$ cat config.mk
export PLATFORM = ihp-sg13g2
export DESIGN_NAME = instr_fetch_decode_flat
export DESIGN_NICKNAME = d
export VERILOG_FILES = /design/src/rtl/instr_fetch_decode_if.sv /design/src/rtl/instr_fetch_decode.sv /design/src/flat_wrapper.sv
export SDC_FILE = /design/constraint.sdc
export NUM_CORES = 1
export LEC_CHECK = 0
export BUFFER_PORTS_ARGS = -buffer_cell sg13g2_buf_2
export CAP_MARGIN = 30
export CELL_PAD_IN_SITES_DETAIL_PLACEMENT = 2
export CELL_PAD_IN_SITES_GLOBAL_PLACEMENT = 2
export CORE_MARGIN = 20
export CORE_UTILIZATION = 40
export CTS_BUF_LIST = sg13g2_buf_4
export DETAILED_ROUTE_END_ITERATION = 12
export GPL_TIMING_DRIVEN = 0
export MAX_ROUTING_LAYER = Metal4
export PLACE_DENSITY = 0.93
export SLEW_MARGIN = 20
export SYNTH_ARGS = -nofsm -noshare
export SYNTH_HDL_FRONTEND = slang
export SYNTH_SLANG_ARGS = --single-unit
$ cat constraint.sdc
create_clock -name clk -period 3.3 [get_ports clk]
set_input_delay 0.165 -clock clk [delete_from_list [all_inputs] [get_ports clk]]
set_output_delay 0.165 -clock clk [all_outputs]
set_load 0.05 [all_outputs]
$ cat src/rtl/instr_fetch_decode_if.sv
// Memory fetch bus between the instruction front end (master) and instruction memory (slave).
interface instr_fetch_decode_if #(
  parameter int WORD_W = 16,
  parameter int ADDR_W = 12
);
  logic [ADDR_W-1:0] mem_addr;
  logic              mem_rd;
  logic [WORD_W-1:0] mem_rdata;
  logic              mem_ack;

  modport master (output mem_addr, mem_rd, input  mem_rdata, mem_ack);
  modport slave  (input  mem_addr, mem_rd, output mem_rdata, mem_ack);
endinterface

$ cat src/rtl/instr_fetch_decode.sv
// Instruction fetch/decode front end: fetches the word at pc, applies an armed INDEX
// modification (ones'-complement add), and offers the decoded fields under valid/taken.
module instr_fetch_decode #(
  parameter int WORD_W      = 16,
  parameter int ADDR_W      = 12,
  parameter int ACK_TIMEOUT = 15
) (
  input  logic                  clk,
  input  logic                  rst_n,
  input  logic [ADDR_W-1:0]     pc,
  input  logic                  fetch_start,
  input  logic                  ext_flag,
  input  logic                  index_load,
  input  logic [WORD_W-1:0]     index_val,
  instr_fetch_decode_if.master  mem,
  output logic [2:0]            opcode,
  output logic [1:0]            qc,
  output logic [ADDR_W-1:0]     operand_addr,
  output logic                  extracode,
  output logic                  instr_valid,
  input  logic                  instr_taken,
  output logic                  busy,
  output logic                  fetch_err
);
  localparam int DW = WORD_W - 1;  // data bits; the top bit is parity

  typedef enum logic [1:0] {IDLE, FETCH, MODIFY, VALID} state_t;

  state_t            state_q, state_d;
  logic [WORD_W-1:0] ir;
  logic [DW-1:0]     idx_q;
  logic              idx_pend;
  logic [7:0]        cnt;
  logic              timeout_hit;
  logic              to_modify;
  logic [DW:0]       raw_sum;
  logic [DW-1:0]     oc_sum;
  logic              parity_unused;

  assign timeout_hit = (cnt + 8'd1) == 8'(ACK_TIMEOUT);
  // An index_load coinciding with the ack still belongs to this fetch.
  assign to_modify   = idx_pend | index_load;

  // Ones'-complement add: the carry out of the data field wraps back into bit 0.
  assign raw_sum = {1'b0, ir[DW-1:0]} + {1'b0, idx_q};
  assign oc_sum  = raw_sum[DW-1:0] + {{(DW-1){1'b0}}, raw_sum[DW]};

  assign opcode        = ir[DW-1 -: 3];
  assign qc            = ir[DW-4 -: 2];
  assign operand_addr  = ir[ADDR_W-1:0];
  assign busy          = (state_q != IDLE);
  assign parity_unused = ir[WORD_W-1] ^ index_val[WORD_W-1];

  always_ff @(posedge clk or negedge rst_n) begin
    if (!rst_n) state_q <= IDLE;
    else        state_q <= state_d;
  end

  always_comb begin
    state_d = state_q;
    unique case (state_q)
      IDLE:   if (fetch_start) state_d = FETCH;
      FETCH: begin
        if (mem.mem_ack)      state_d = to_modify ? MODIFY : VALID;
        else if (timeout_hit) state_d = IDLE;
      end
      MODIFY: state_d = VALID;
      VALID:  if (instr_taken) state_d = IDLE;
      default: state_d = IDLE;
    endcase
  end

  always_ff @(posedge clk or negedge rst_n) begin
    if (!rst_n) begin
      mem.mem_addr <= '0;
      mem.mem_rd   <= 1'b0;
      extracode    <= 1'b0;
      instr_valid  <= 1'b0;
      fetch_err    <= 1'b0;
      ir           <= '0;
      idx_q        <= '0;
      idx_pend     <= 1'b0;
      cnt          <= '0;
    end else begin
      fetch_err <= 1'b0;
      if (index_load) begin
        idx_pend <= 1'b1;
        idx_q    <= index_val[DW-1:0];
      end
      unique case (state_q)
        IDLE: if (fetch_start) begin
          mem.mem_addr <= pc;
          extracode    <= ext_flag;
          mem.mem_rd   <= 1'b1;
          cnt          <= '0;
        end
        FETCH: begin
          if (mem.mem_ack) begin
            ir         <= mem.mem_rdata;
            mem.mem_rd <= 1'b0;
            if (!to_modify) instr_valid <= 1'b1;
          end else begin
            cnt <= cnt + 8'd1;
            if (timeout_hit) begin
              mem.mem_rd <= 1'b0;
              fetch_err  <= 1'b1;
              extracode  <= 1'b0;
            end
          end
        end
        MODIFY: begin
          ir[DW-1:0]  <= oc_sum;
          instr_valid <= 1'b1;
          // A load landing here arms the following fetch instead.
          idx_pend    <= index_load;
        end
        VALID: if (instr_taken) instr_valid <= 1'b0;
        default: ;
      endcase
    end
  end
endmodule

$ cat src/flat_wrapper.sv
// flat-port wrapper written by rule: the top's interface ports become plain ports
module instr_fetch_decode_flat 
#(
  parameter int WORD_W      = 16,
  parameter int ADDR_W      = 12,
  parameter int ACK_TIMEOUT = 15
)
  (clk, rst_n, pc, fetch_start, ext_flag, index_load, index_val, opcode, qc, operand_addr, extracode, instr_valid, instr_taken, busy, fetch_err, mem_mem_addr, mem_mem_rd, mem_mem_rdata, mem_mem_ack);
  instr_fetch_decode_if #(.WORD_W(WORD_W), .ADDR_W(ADDR_W)) mem_i ();
  input  logic clk;
  input  logic rst_n;
  input  logic [ADDR_W-1:0] pc;
  input  logic fetch_start;
  input  logic ext_flag;
  input  logic index_load;
  input  logic [WORD_W-1:0] index_val;
  output logic [2:0] opcode;
  output logic [1:0] qc;
  output logic [ADDR_W-1:0] operand_addr;
  output logic extracode;
  output logic instr_valid;
  input  logic instr_taken;
  output logic busy;
  output logic fetch_err;
  output wire logic [$bits(mem_i.mem_addr)-1:0] mem_mem_addr;
  output wire logic [$bits(mem_i.mem_rd)-1:0] mem_mem_rd;
  input wire logic [$bits(mem_i.mem_rdata)-1:0] mem_mem_rdata;
  input wire logic [$bits(mem_i.mem_ack)-1:0] mem_mem_ack;
  assign mem_mem_addr = mem_i.mem_addr;
  assign mem_mem_rd = mem_i.mem_rd;
  assign mem_i.mem_rdata = mem_mem_rdata;
  assign mem_i.mem_ack = mem_mem_ack;
  instr_fetch_decode #(.WORD_W(WORD_W), .ADDR_W(ADDR_W), .ACK_TIMEOUT(ACK_TIMEOUT)) u_core (.clk(clk), .rst_n(rst_n), .pc(pc), .fetch_start(fetch_start), .ext_flag(ext_flag), .index_load(index_load), .index_val(index_val), .mem(mem_i), .opcode(opcode), .qc(qc), .operand_addr(operand_addr), .extracode(extracode), .instr_valid(instr_valid), .instr_taken(instr_taken), .busy(busy), .fetch_err(fetch_err));
endmodule
==> out/results.txt, run 1 <==
Initial Utilization -> 41.0%
area leader, netlist -> dfrbpq_1
most used flip-flop cell after synthesis -> dfrbpq_1
power share of the combinational group -> 54.6%
Post-Route WL -> 21900 µm
period utilization -> 75.2%
Leak Pwr -> 613 nW
vias in the first global route -> 4415
Data arrival, critical path -> 2.61 ns
Port Buf Inserts -> 81
post-synthesis sequential area ratio -> 38.2%
startpoint types -> flip-flop
CP Data Required Time -> 3.43 ns
DR WL Metal4 -> 1270 µm
syn_area_per_cell -> 15.1 µm²
Synth area leaders -> dfrbpq_1, mux2_1, o21ai_1
Power Internal -> 2.21 mW
CP peak stage delay -> 0.34 ns
RSZ-0062 raised after global routing -> false
CP max FO -> 8
die height -> 175 µm
via-per-instance ratio -> 6.65
cts hold-fix bufs -> 0
Worst-path clk slew -> 0.04 ns
reg2reg path depth -> 12
wire length on Metal2 -> 11900 µm
CP endpoint kind -> flip-flop
Wirelength per Cell -> 35.5 µm
status -> complete, but fails checks
CTS tree -> built
Switch Pwr -> 1.63 mW
Worst-Skew Late Latency -> 0.29 ns
final hold vios -> 0
synthesized flop and latch total -> 57
Mapped Nets -> 536
final net count -> 664
routed length on Metal3 -> 8750 µm
first-pass GRT wire length -> 33100 µm
CTS Root Cell -> buf_4
drt drc -> 0
Fmax -> 403 MHz
die area -> 30700 µm²
clock period minus worst slack -> 2.48 ns
PostCTS Resize Cnt -> 0
share of layout cells above drive strength 1 -> 20.6%
Critical Path, Cell by Cell -> buf_8 -> buf_1 -> xor2_1 -> nand3b_1 -> nor3_2 -> a21oi_2 -> o21ai_1 -> xnor2_1 -> nand4_1 -> nor2_1 -> xnor2_1 -> a221oi_1
register share of total power -> 35.2%
synth cell count leaders -> o21ai_1, dfrbpq_1, nand2_1
Power Dens Cells -> 449 nW/µm²
IO Pins -> 85
Antenna diodes -> 0
Setup violations, final -> 0
Longest Clk Path Bufs -> 2
initial antenna violation count -> 0
hpwl dp -> 16800 µm
grt total ovfl -> 0
Max-Slew Margin vs Limit -> 84.6%
Top Metal Used -> Metal4
CP max-delay cell -> nand4_1
die extent in x -> 175 µm
Max VDD drop -> 9720 µV
cells after synthesis -> 485
Distinct cells, synth -> 37
Worst-Margin Slew -> 0.387 ns
hold path cells -> 3
post-CTS setup buffers -> 0
count leader, synth -> o21ai_1
cell mode on critical path -> xnor2_1
Area growth, synth to finish -> 16.7%
GPL Wtd Cong -> 0.630
Inserted Clock Buffers -> 17
Tap Count -> 0
Netlist Area Pre-Place -> 7320 µm²
Clk pwr share -> 10.2%
gr usage total -> 13.5%
Hold Worst Slack -> 0.0447 ns
Clock Sinks -> 57
top cell type's share of synthesized area -> 38.2%
Worst Path Class, Setup -> reg2reg
row cnt -> 35
Initial DRC Count -> 286
Max Cap Viol -> 0
core box area -> 17800 µm²
failing checks -> max-fanout violations
FF-to-FF setup slack -> 0.82 ns
Slew Viols, Final -> 0
pins over their fanout limit -> 1
YS warnings -> 1
Net Sw Frac -> 42.5%
Hold Path Class -> in2reg
clk_skew -> 0.00765 ns
Fin Setup TNS -> 0 ns
Initial DRT Pass Iterations -> 4
# H-tree levels -> 4
DR vias -> 4107
pin count of the biggest net entering global routing -> 17
Detail Route Antenna Nets -> 0
-- flip-flops by register name, summed over array words and instances (netlist names) --
name,cells
u_core.fetch_err,1
u_core.idx_q,15
u_core.idx_pend,1
u_core.instr_valid,1
u_core.cnt,8
u_core.ir,15
u_core.extracode,1
u_core.state_q,2
u_core.mem.mem_rd,1
u_core.mem.mem_addr,12
-- cell usage in the layout (no fill, tap or decap), drive strengths merged --
cell type,n
xor2,9
xnor2,25
dfrbpq,57
mux2,33
or3,5
buf,168
and3,4
and4,1
nand3b,5
nor4,4
nor2b,4
nor2,34
a21oi,29
or4,3
nand3,17
o21ai,61
or2,9
nand2b,9
and2,9
a22oi,18
nand4,9
a21o,13
nor3,12
inv,30
nand2,42
a221oi,8
-- area by class of cell --
| type | instances | area (µm²) |
|---|---|---|
| repair buffers | 109 | 938 |
| clock inverters | 7 | 38.1 |
| flip-flops and latches | 57 | 2790 |
| inverters | 23 | 125 |
| plain buffers | 42 | 504 |
| multi-input cells | 363 | 3900 |
| fillers | 1187 | 9300 |
| clock buffers | 17 | 247 |
-- critical path, delay by kind of cell (launching register included) --
family / cells / cell delay [ns]
flip-flops: 1 / 0.20
AND/OR/NAND/NOR: 4 / 0.86
buffers and inverters: 2 / 0.27
XOR/XNOR: 3 / 0.59
AO/OA/AOI/OAI: 3 / 0.39
-- through the flow --
| stage | power, mW | cells | area [µm²] | util [%] | worst slack [ns] |
|---|---|---|---|---|---|
| detailed placement | 3.40 | 594 | 8260 | 46.3 | 0.907 |
| global placement | 3.24 | 566 | 8050 | 45.1 | 1.16 |
| CTS | 3.84 | 618 | 8540 | 47.9 | 0.831 |
| global route | 4.04 | 618 | 8540 | 47.9 | 0.583 |
| floorplan | 2.80 | 485 | 7320 | - | 1.32 |
| finish | 3.83 | 618 | 8540 | 47.9 | 0.817 |
-- routing by layer --
layer | track usage (%) | up-vias
Metal4 | 0.148 | 0
Metal3 | 13.9 | 130
Metal2 | 26.3 | 1978
Metal1 | - | 1999
Metal5 | - | -
-- cell families after synthesis --
kind of cell / after synthesis / share of synthesized area [%]
mux: 33 / 8.21
flops: 57 / 38.2
compound gates: 129 / 17.7
simple gates: 167 / 20.6
xor+xnor: 34 / 6.74
buf+inv: 65 / 8.60
-- power groups by stage --
stage,clock [mW],sequential (mW),combinational [mW]
after global placement,0,1.34,1.90
final,0.391,1.35,2.09
after floorplan,0,1.62,1.18
after detailed placement,0,1.35,2.04
after CTS,0.397,1.35,2.09
after global routing,0.425,1.37,2.25
-- worst paths after layout --
kind	startpoint	endpoint
worst max-delay path	u_core.ir[4]	u_core.ir[13]
worst min-delay path	index_val[11]	u_core.idx_q[11]
worst max register to register	u_core.ir[4]	u_core.ir[13]
worst min register to register	u_core.idx_pend	u_core.idx_pend
max in group asynchronous	rst_n	u_core.idx_q[0]
min in group asynchronous	rst_n	u_core.ir[14]
Power figures use the tool's default switching activity.
==> run 2, diff against run 1 <==
- CORE_UTILIZATION: 40 -> 37
- PLACE_DENSITY: 0.93 -> 0.87
- clock period: 3.3 -> 2.6 ns (I/O delays scaled with it)
==> run 2 against run 1 <==
The flow still finishes with violations (max-fanout violations). Clock skew is 0.0056 ns higher. First-iteration DRC count is 33% lower. Global-route usage is 1.7 points lower. Largest power group unchanged. Final area is 1.1% higher. Via count is 3.2% lower. Die area is 6.2% higher. Flip-flop and latch count stayed put. Register-to-register slack worse by 0.57 ns. Critical path depth is 3 higher. Non-clock buffer count is 6 higher. Combinational power is 25% higher.
==> out/results.txt, run 2 (synthesis gave the netlist of run 1 again) <==
initial antenna violation count -> 0
vias in the first global route -> 4342
reg2reg path depth -> 15
die height -> 181 µm
Max-Slew Margin vs Limit -> 83.8%
Fmax -> 425 MHz
Fillers -> 1301
hpwl dp -> 16000 µm
Detail Route Antenna Nets -> 0
Longest Clk Path Bufs -> 2
Worst-path clk slew -> 0.04 ns
Leak Pwr -> 682 nW
Fin Setup TNS -> 0 ns
wire length on Metal2 -> 11400 µm
share of layout cells above drive strength 1 -> 20.5%
drt drc -> 0
Worst-Skew Late Latency -> 0.29 ns
Wirelength per Cell -> 33.0 µm
clk_skew -> 0.0132 ns
grt total ovfl -> 0
CP endpoint kind -> flip-flop
Initial DRC Count -> 193
Slew Viols, Final -> 0
Worst-Margin Slew -> 0.407 ns
startpoint types -> flip-flop
hold path start -> index_val[11]
gr usage total -> 11.7%
die extent in x -> 181 µm
GPL Wtd Cong -> 0.645
commonest non-fill, non-tap cell in the layout -> buf_2
period utilization -> 90.4%
Max Cap Viol -> 0
CTS Root Cell -> buf_4
CP max FO -> 8
hold path cells -> 3
Antenna diodes -> 0
Max VDD drop -> 7170 µV
Hold EP -> u_core.idx_q[11]
Port Buf Inserts -> 81
via-per-instance ratio -> 6.37
# H-tree levels -> 4
Post-Route WL -> 20600 µm
Critical Path, Cell by Cell -> buf_4 -> buf_1 -> a21o_1 -> a221oi_1 -> buf_8 -> nor3_2 -> a21oi_2 -> o21ai_1 -> xnor2_1 -> nand4_1 -> buf_2 -> buf_1 -> xnor2_1 -> nand3b_1 -> nand4_1
commonest cells after routing, fill and taps aside -> buf_2, o21ai_1, dfrbpq_1
Initial DRT Pass Iterations -> 4
Hold Worst Slack -> 0.0184 ns
final core utilization -> 45.3%
pins over their fanout limit -> 1
failing checks -> max-fanout violations
CTS tree -> built
Tap Count -> 0
Inserted Clock Buffers -> 17
CP Data Required Time -> 2.74 ns
Finished Layout Cells -> 624
final total power -> 4.80 mW
Largest regs -> u_core.idx_q x15, u_core.ir x15, u_core.mem.mem_addr x12
CP max-delay cell -> xnor2_1
worst reg2reg path endpoint -> u_core.ir[11]
Reg2Reg Launch Point -> u_core.ir[0]
DR WL Metal4 -> 354 µm
IO Pins -> 85
Setup WS pre-CTS -> 0.242 ns
Top delay family on crit path -> buffers and inverters
routed length on Metal3 -> 8820 µm
final hold vios -> 0
final net count -> 670
Sequential Area -> 2790 µm²
status -> complete, but fails checks
Setup violations, final -> 0
core box area -> 19100 µm²
clock period minus worst slack -> 2.35 ns
Power Dens Cells -> 556 nW/µm²
Multi-input gate area -> 3900 µm²
Inst Count DP -> 593
DR vias -> 3974
pin count of the biggest net entering global routing -> 17
CP peak stage delay -> 0.27 ns
RSZ-0062 raised after global routing -> false
Clock Sinks -> 57
Area growth, synth to finish -> 17.9%
FF-to-FF setup slack -> 0.25 ns
design area -> 8630 µm²
Data arrival, critical path -> 2.50 ns
die area -> 32600 µm²
Placed Area -> 8250 µm²
row cnt -> 36
Hold Path Class -> in2reg
worst setup margin -> 0.249 ns
first-pass GRT wire length -> 31400 µm
crit path buf inv count -> 5
Worst Path Class, Setup -> reg2reg
Initial Utilization -> 38.4%
[run 2: cell type report]
| type | count | area share (%) |
|---|---|---|
| multi-input combinational | 363 | 45.1 |
| sequential | 57 | 32.3 |
| timing repair buffer | 115 | 11.9 |
| buffer | 42 | 5.84 |
| clock buffer | 17 | 2.86 |
| inverter | 23 | 1.45 |
| clock inverter | 7 | 0.441 |
[run 2: report_power, final]
group	internal, mW	switching [mW]
Combinational	0.979	1.63
Clock	0.245	0.243
Sequential	1.58	0.127
Total	2.80	2.00
[run 2: metal layers]
layer / part of all wire [%] / global-route usage [%]
Metal2: 55 / 21.6
Metal3: 43 / 13.0
Metal4: 1.7 / 0.150
Metal5: 0 / -
[run 2: how the worst max path moves through the flow]
stage | depth (start not counted) | slack (ns) | start | end
global placement | 12 | 0.49 | u_core.ir[0] | u_core.ir[13]
floorplan | 12 | 0.62 | u_core.ir[0] | u_core.ir[13]
CTS | 13 | 0.20 | u_core.ir[0] | u_core.ir[13]
global route | 14 | 0.08 | u_core.ir[0] | u_core.ir[13]
finish | 15 | 0.25 | u_core.ir[0] | u_core.ir[11]
detailed placement | 13 | 0.24 | u_core.ir[0] | u_core.ir[13]
[run 2: what timing repair did]
action / CTS / global route
resized for setup: 0 / 0
hold buffers: 2 / 3
setup endpoints to repair: 0 / 2
setup buffers: 0 / 2
endpoints found under the hold margin: 2 / 3
[run 2: worst register-to-register path, stage delays in order (launching register included)]
cell	delay, ns
dfrbpq_1	0.20
buf_4	0.09
buf_1	0.16
a21o_1	0.19
a221oi_1	0.12
buf_8	0.12
nor3_2	0.17
a21oi_2	0.07
o21ai_1	0.12
xnor2_1	0.27
nand4_1	0.15
buf_2	0.13
buf_1	0.09
xnor2_1	0.12
nand3b_1	0.11
nand4_1	0.11
==> run 3, diff against run 2 <==
- HOLD_SLACK_MARGIN: unset -> 0.03
==> run 3 against run 2 <==
The run still ends with max-fanout violations unresolved. Cell count increased by 3.2%. Clock power up 3%. Register-to-register slack worse by 0.095 ns. Worst setup slack got worse by 0.095 ns. Clock skew up 0.00096 ns. Clock-buffer cell count stayed put. Total power is 1.4% higher. Die area unchanged. Combinational power up 2%. Final area up 3.8%. Flip-flop and latch count did not move. Critical path type unchanged. Largest power group unchanged. Highest routed layer unchanged.
==> out/results.txt, run 3 (synthesis gave the netlist of run 1 again) <==
RSZ-0062 raised after global routing -> false
CP max FO -> 8
hpwl dp -> 16000 µm
Multi-input gate area -> 3900 µm²
reg2reg path depth -> 13
GPL Wtd Cong -> 0.645
Hold Worst Slack -> 0.0706 ns
Setup violations, final -> 0
Worst-Margin Slew -> 0.431 ns
status -> complete, but fails checks
commonest non-fill, non-tap cell in the layout -> buf_2
Worst-path clk slew -> 0.04 ns
Wirelength per Cell -> 33.9 µm
hold path cells -> 2
initial antenna violation count -> 0
CTS Root Cell -> buf_4
Slew Viols, Final -> 0
first-pass GRT wire length -> 33200 µm
worst setup path startpoint -> u_core.ir[4]
Initial DRT Pass Iterations -> 4
startpoint types -> flip-flop
vias in the first global route -> 4478
FF-to-FF setup slack -> 0.15 ns
Worst Path Class, Setup -> reg2reg
CTS tree -> built
Power Dens Cells -> 543 nW/µm²
worst reg2reg path endpoint -> u_core.ir[13]
clk_skew -> 0.0142 ns
clock period minus worst slack -> 2.45 ns
Area growth, synth to finish -> 22.4%
Fillers -> 1286
die extent in x -> 181 µm
grt total ovfl -> 0
Hold Path Class -> in2reg
DR vias -> 4122
Port Buf Inserts -> 81
Max Cap Viol -> 0
die height -> 181 µm
final net count -> 690
via-per-instance ratio -> 6.40
Clock Sinks -> 57
Tap Count -> 0
# H-tree levels -> 4
Hold EP -> u_core.mem.mem_addr[10]
die area -> 32600 µm²
Worst-Skew Late Latency -> 0.29 ns
gr usage total -> 12.5%
IO Pins -> 85
pin count of the biggest net entering global routing -> 17
commonest cells after routing, fill and taps aside -> buf_2, o21ai_1, dfrbpq_1
DR WL Metal4 -> 647 µm
drt drc -> 0
Data arrival, critical path -> 2.55 ns
wire length on Metal2 -> 12100 µm
final hold vios -> 0
Sequential Area -> 2790 µm²
row cnt -> 36
Detail Route Antenna Nets -> 0
Initial Utilization -> 38.4%
Initial DRC Count -> 233
Inserted Clock Buffers -> 17
Longest Clk Path Bufs -> 2
CP endpoint kind -> flip-flop
Max VDD drop -> 7170 µV
Leak Pwr -> 668 nW
Reg2Reg Launch Point -> u_core.ir[4]
Antenna diodes -> 0
CP Data Required Time -> 2.70 ns
core box area -> 19100 µm²
Max-Slew Margin vs Limit -> 82.8%
Post-Route WL -> 21800 µm
hold path start -> pc[10]
routed length on Metal3 -> 9090 µm
Largest regs -> u_core.idx_q x15, u_core.ir x15, u_core.mem.mem_addr x12
pins over their fanout limit -> 1
period utilization -> 94.1%
Fmax -> 409 MHz
Fin Setup TNS -> 0 ns
share of layout cells above drive strength 1 -> 19.9%
failing checks -> max-fanout violations
## run 3: changes by cell type in the layout (fill, tap and decap cells not counted)
cell and change:
dlygate4sd3_1 +20
## run 3: per-layer routing
metal	global-route usage [%]	share of wire, %	up-vias
Metal5	-	0	-
Metal4	0.150	3.0	0
Metal3	13.4	42	94
Metal2	23.5	55	1977
Metal1	-	-	2051
## run 3: layout make-up
type	instances	share of cell area, %
multi-input combinational	363	43.5
sequential	57	31.2
timing repair buffer	135	15.1
buffer	42	5.63
clock buffer	17	2.75
inverter	23	1.40
clock inverter	7	0.425
## run 3: how the worst max path moves through the flow
stage / endpoint / cells past startpoint
after floorplan: u_core.ir[13] / 12
after global placement: u_core.ir[13] / 12
after detailed placement: u_core.ir[13] / 13
after CTS: u_core.ir[13] / 13
after global routing: u_core.ir[13] / 14
final: u_core.ir[13] / 13
## run 3: repair_timing
item	CTS	global route
resized for setup	0	0
hold buffers	22	3
setup buffers	0	2
hold endpoints to repair	22	3
endpoints found under the setup margin	0	2
## run 3: worst max-delay path: stages (launching register included)
cell	delay (ns)
dfrbpq_1	0.20
buf_8	0.08
buf_1	0.17
xor2_1	0.18
nand3b_1	0.20
nor3_2	0.22
a21oi_2	0.07
o21ai_1	0.12
xnor2_1	0.30
nand4_1	0.18
buf_2	0.13
nor2_1	0.08
xnor2_1	0.10
a221oi_1	0.23
## run 3: power breakdown
group,internal (mW),total [mW],switching [mW]
Clock,0.246,0.503,0.257
Combinational,0.995,2.65,1.66
Sequential,1.58,1.71,0.133
## run 3: stage by stage
step | setup WS [ns] | power, mW | area (µm²) | util [%] | std cells
after floorplan | 0.622 | 3.55 | 7320 | - | 485
after global routing | 0.0155 | 5.15 | 8960 | 47.0 | 644
after CTS | 0.197 | 4.83 | 8890 | 46.6 | 639
after global placement | 0.489 | 4.12 | 8050 | 42.2 | 566
final | 0.154 | 4.87 | 8960 | 47.0 | 644
after detailed placement | 0.242 | 4.29 | 8250 | 43.3 | 593
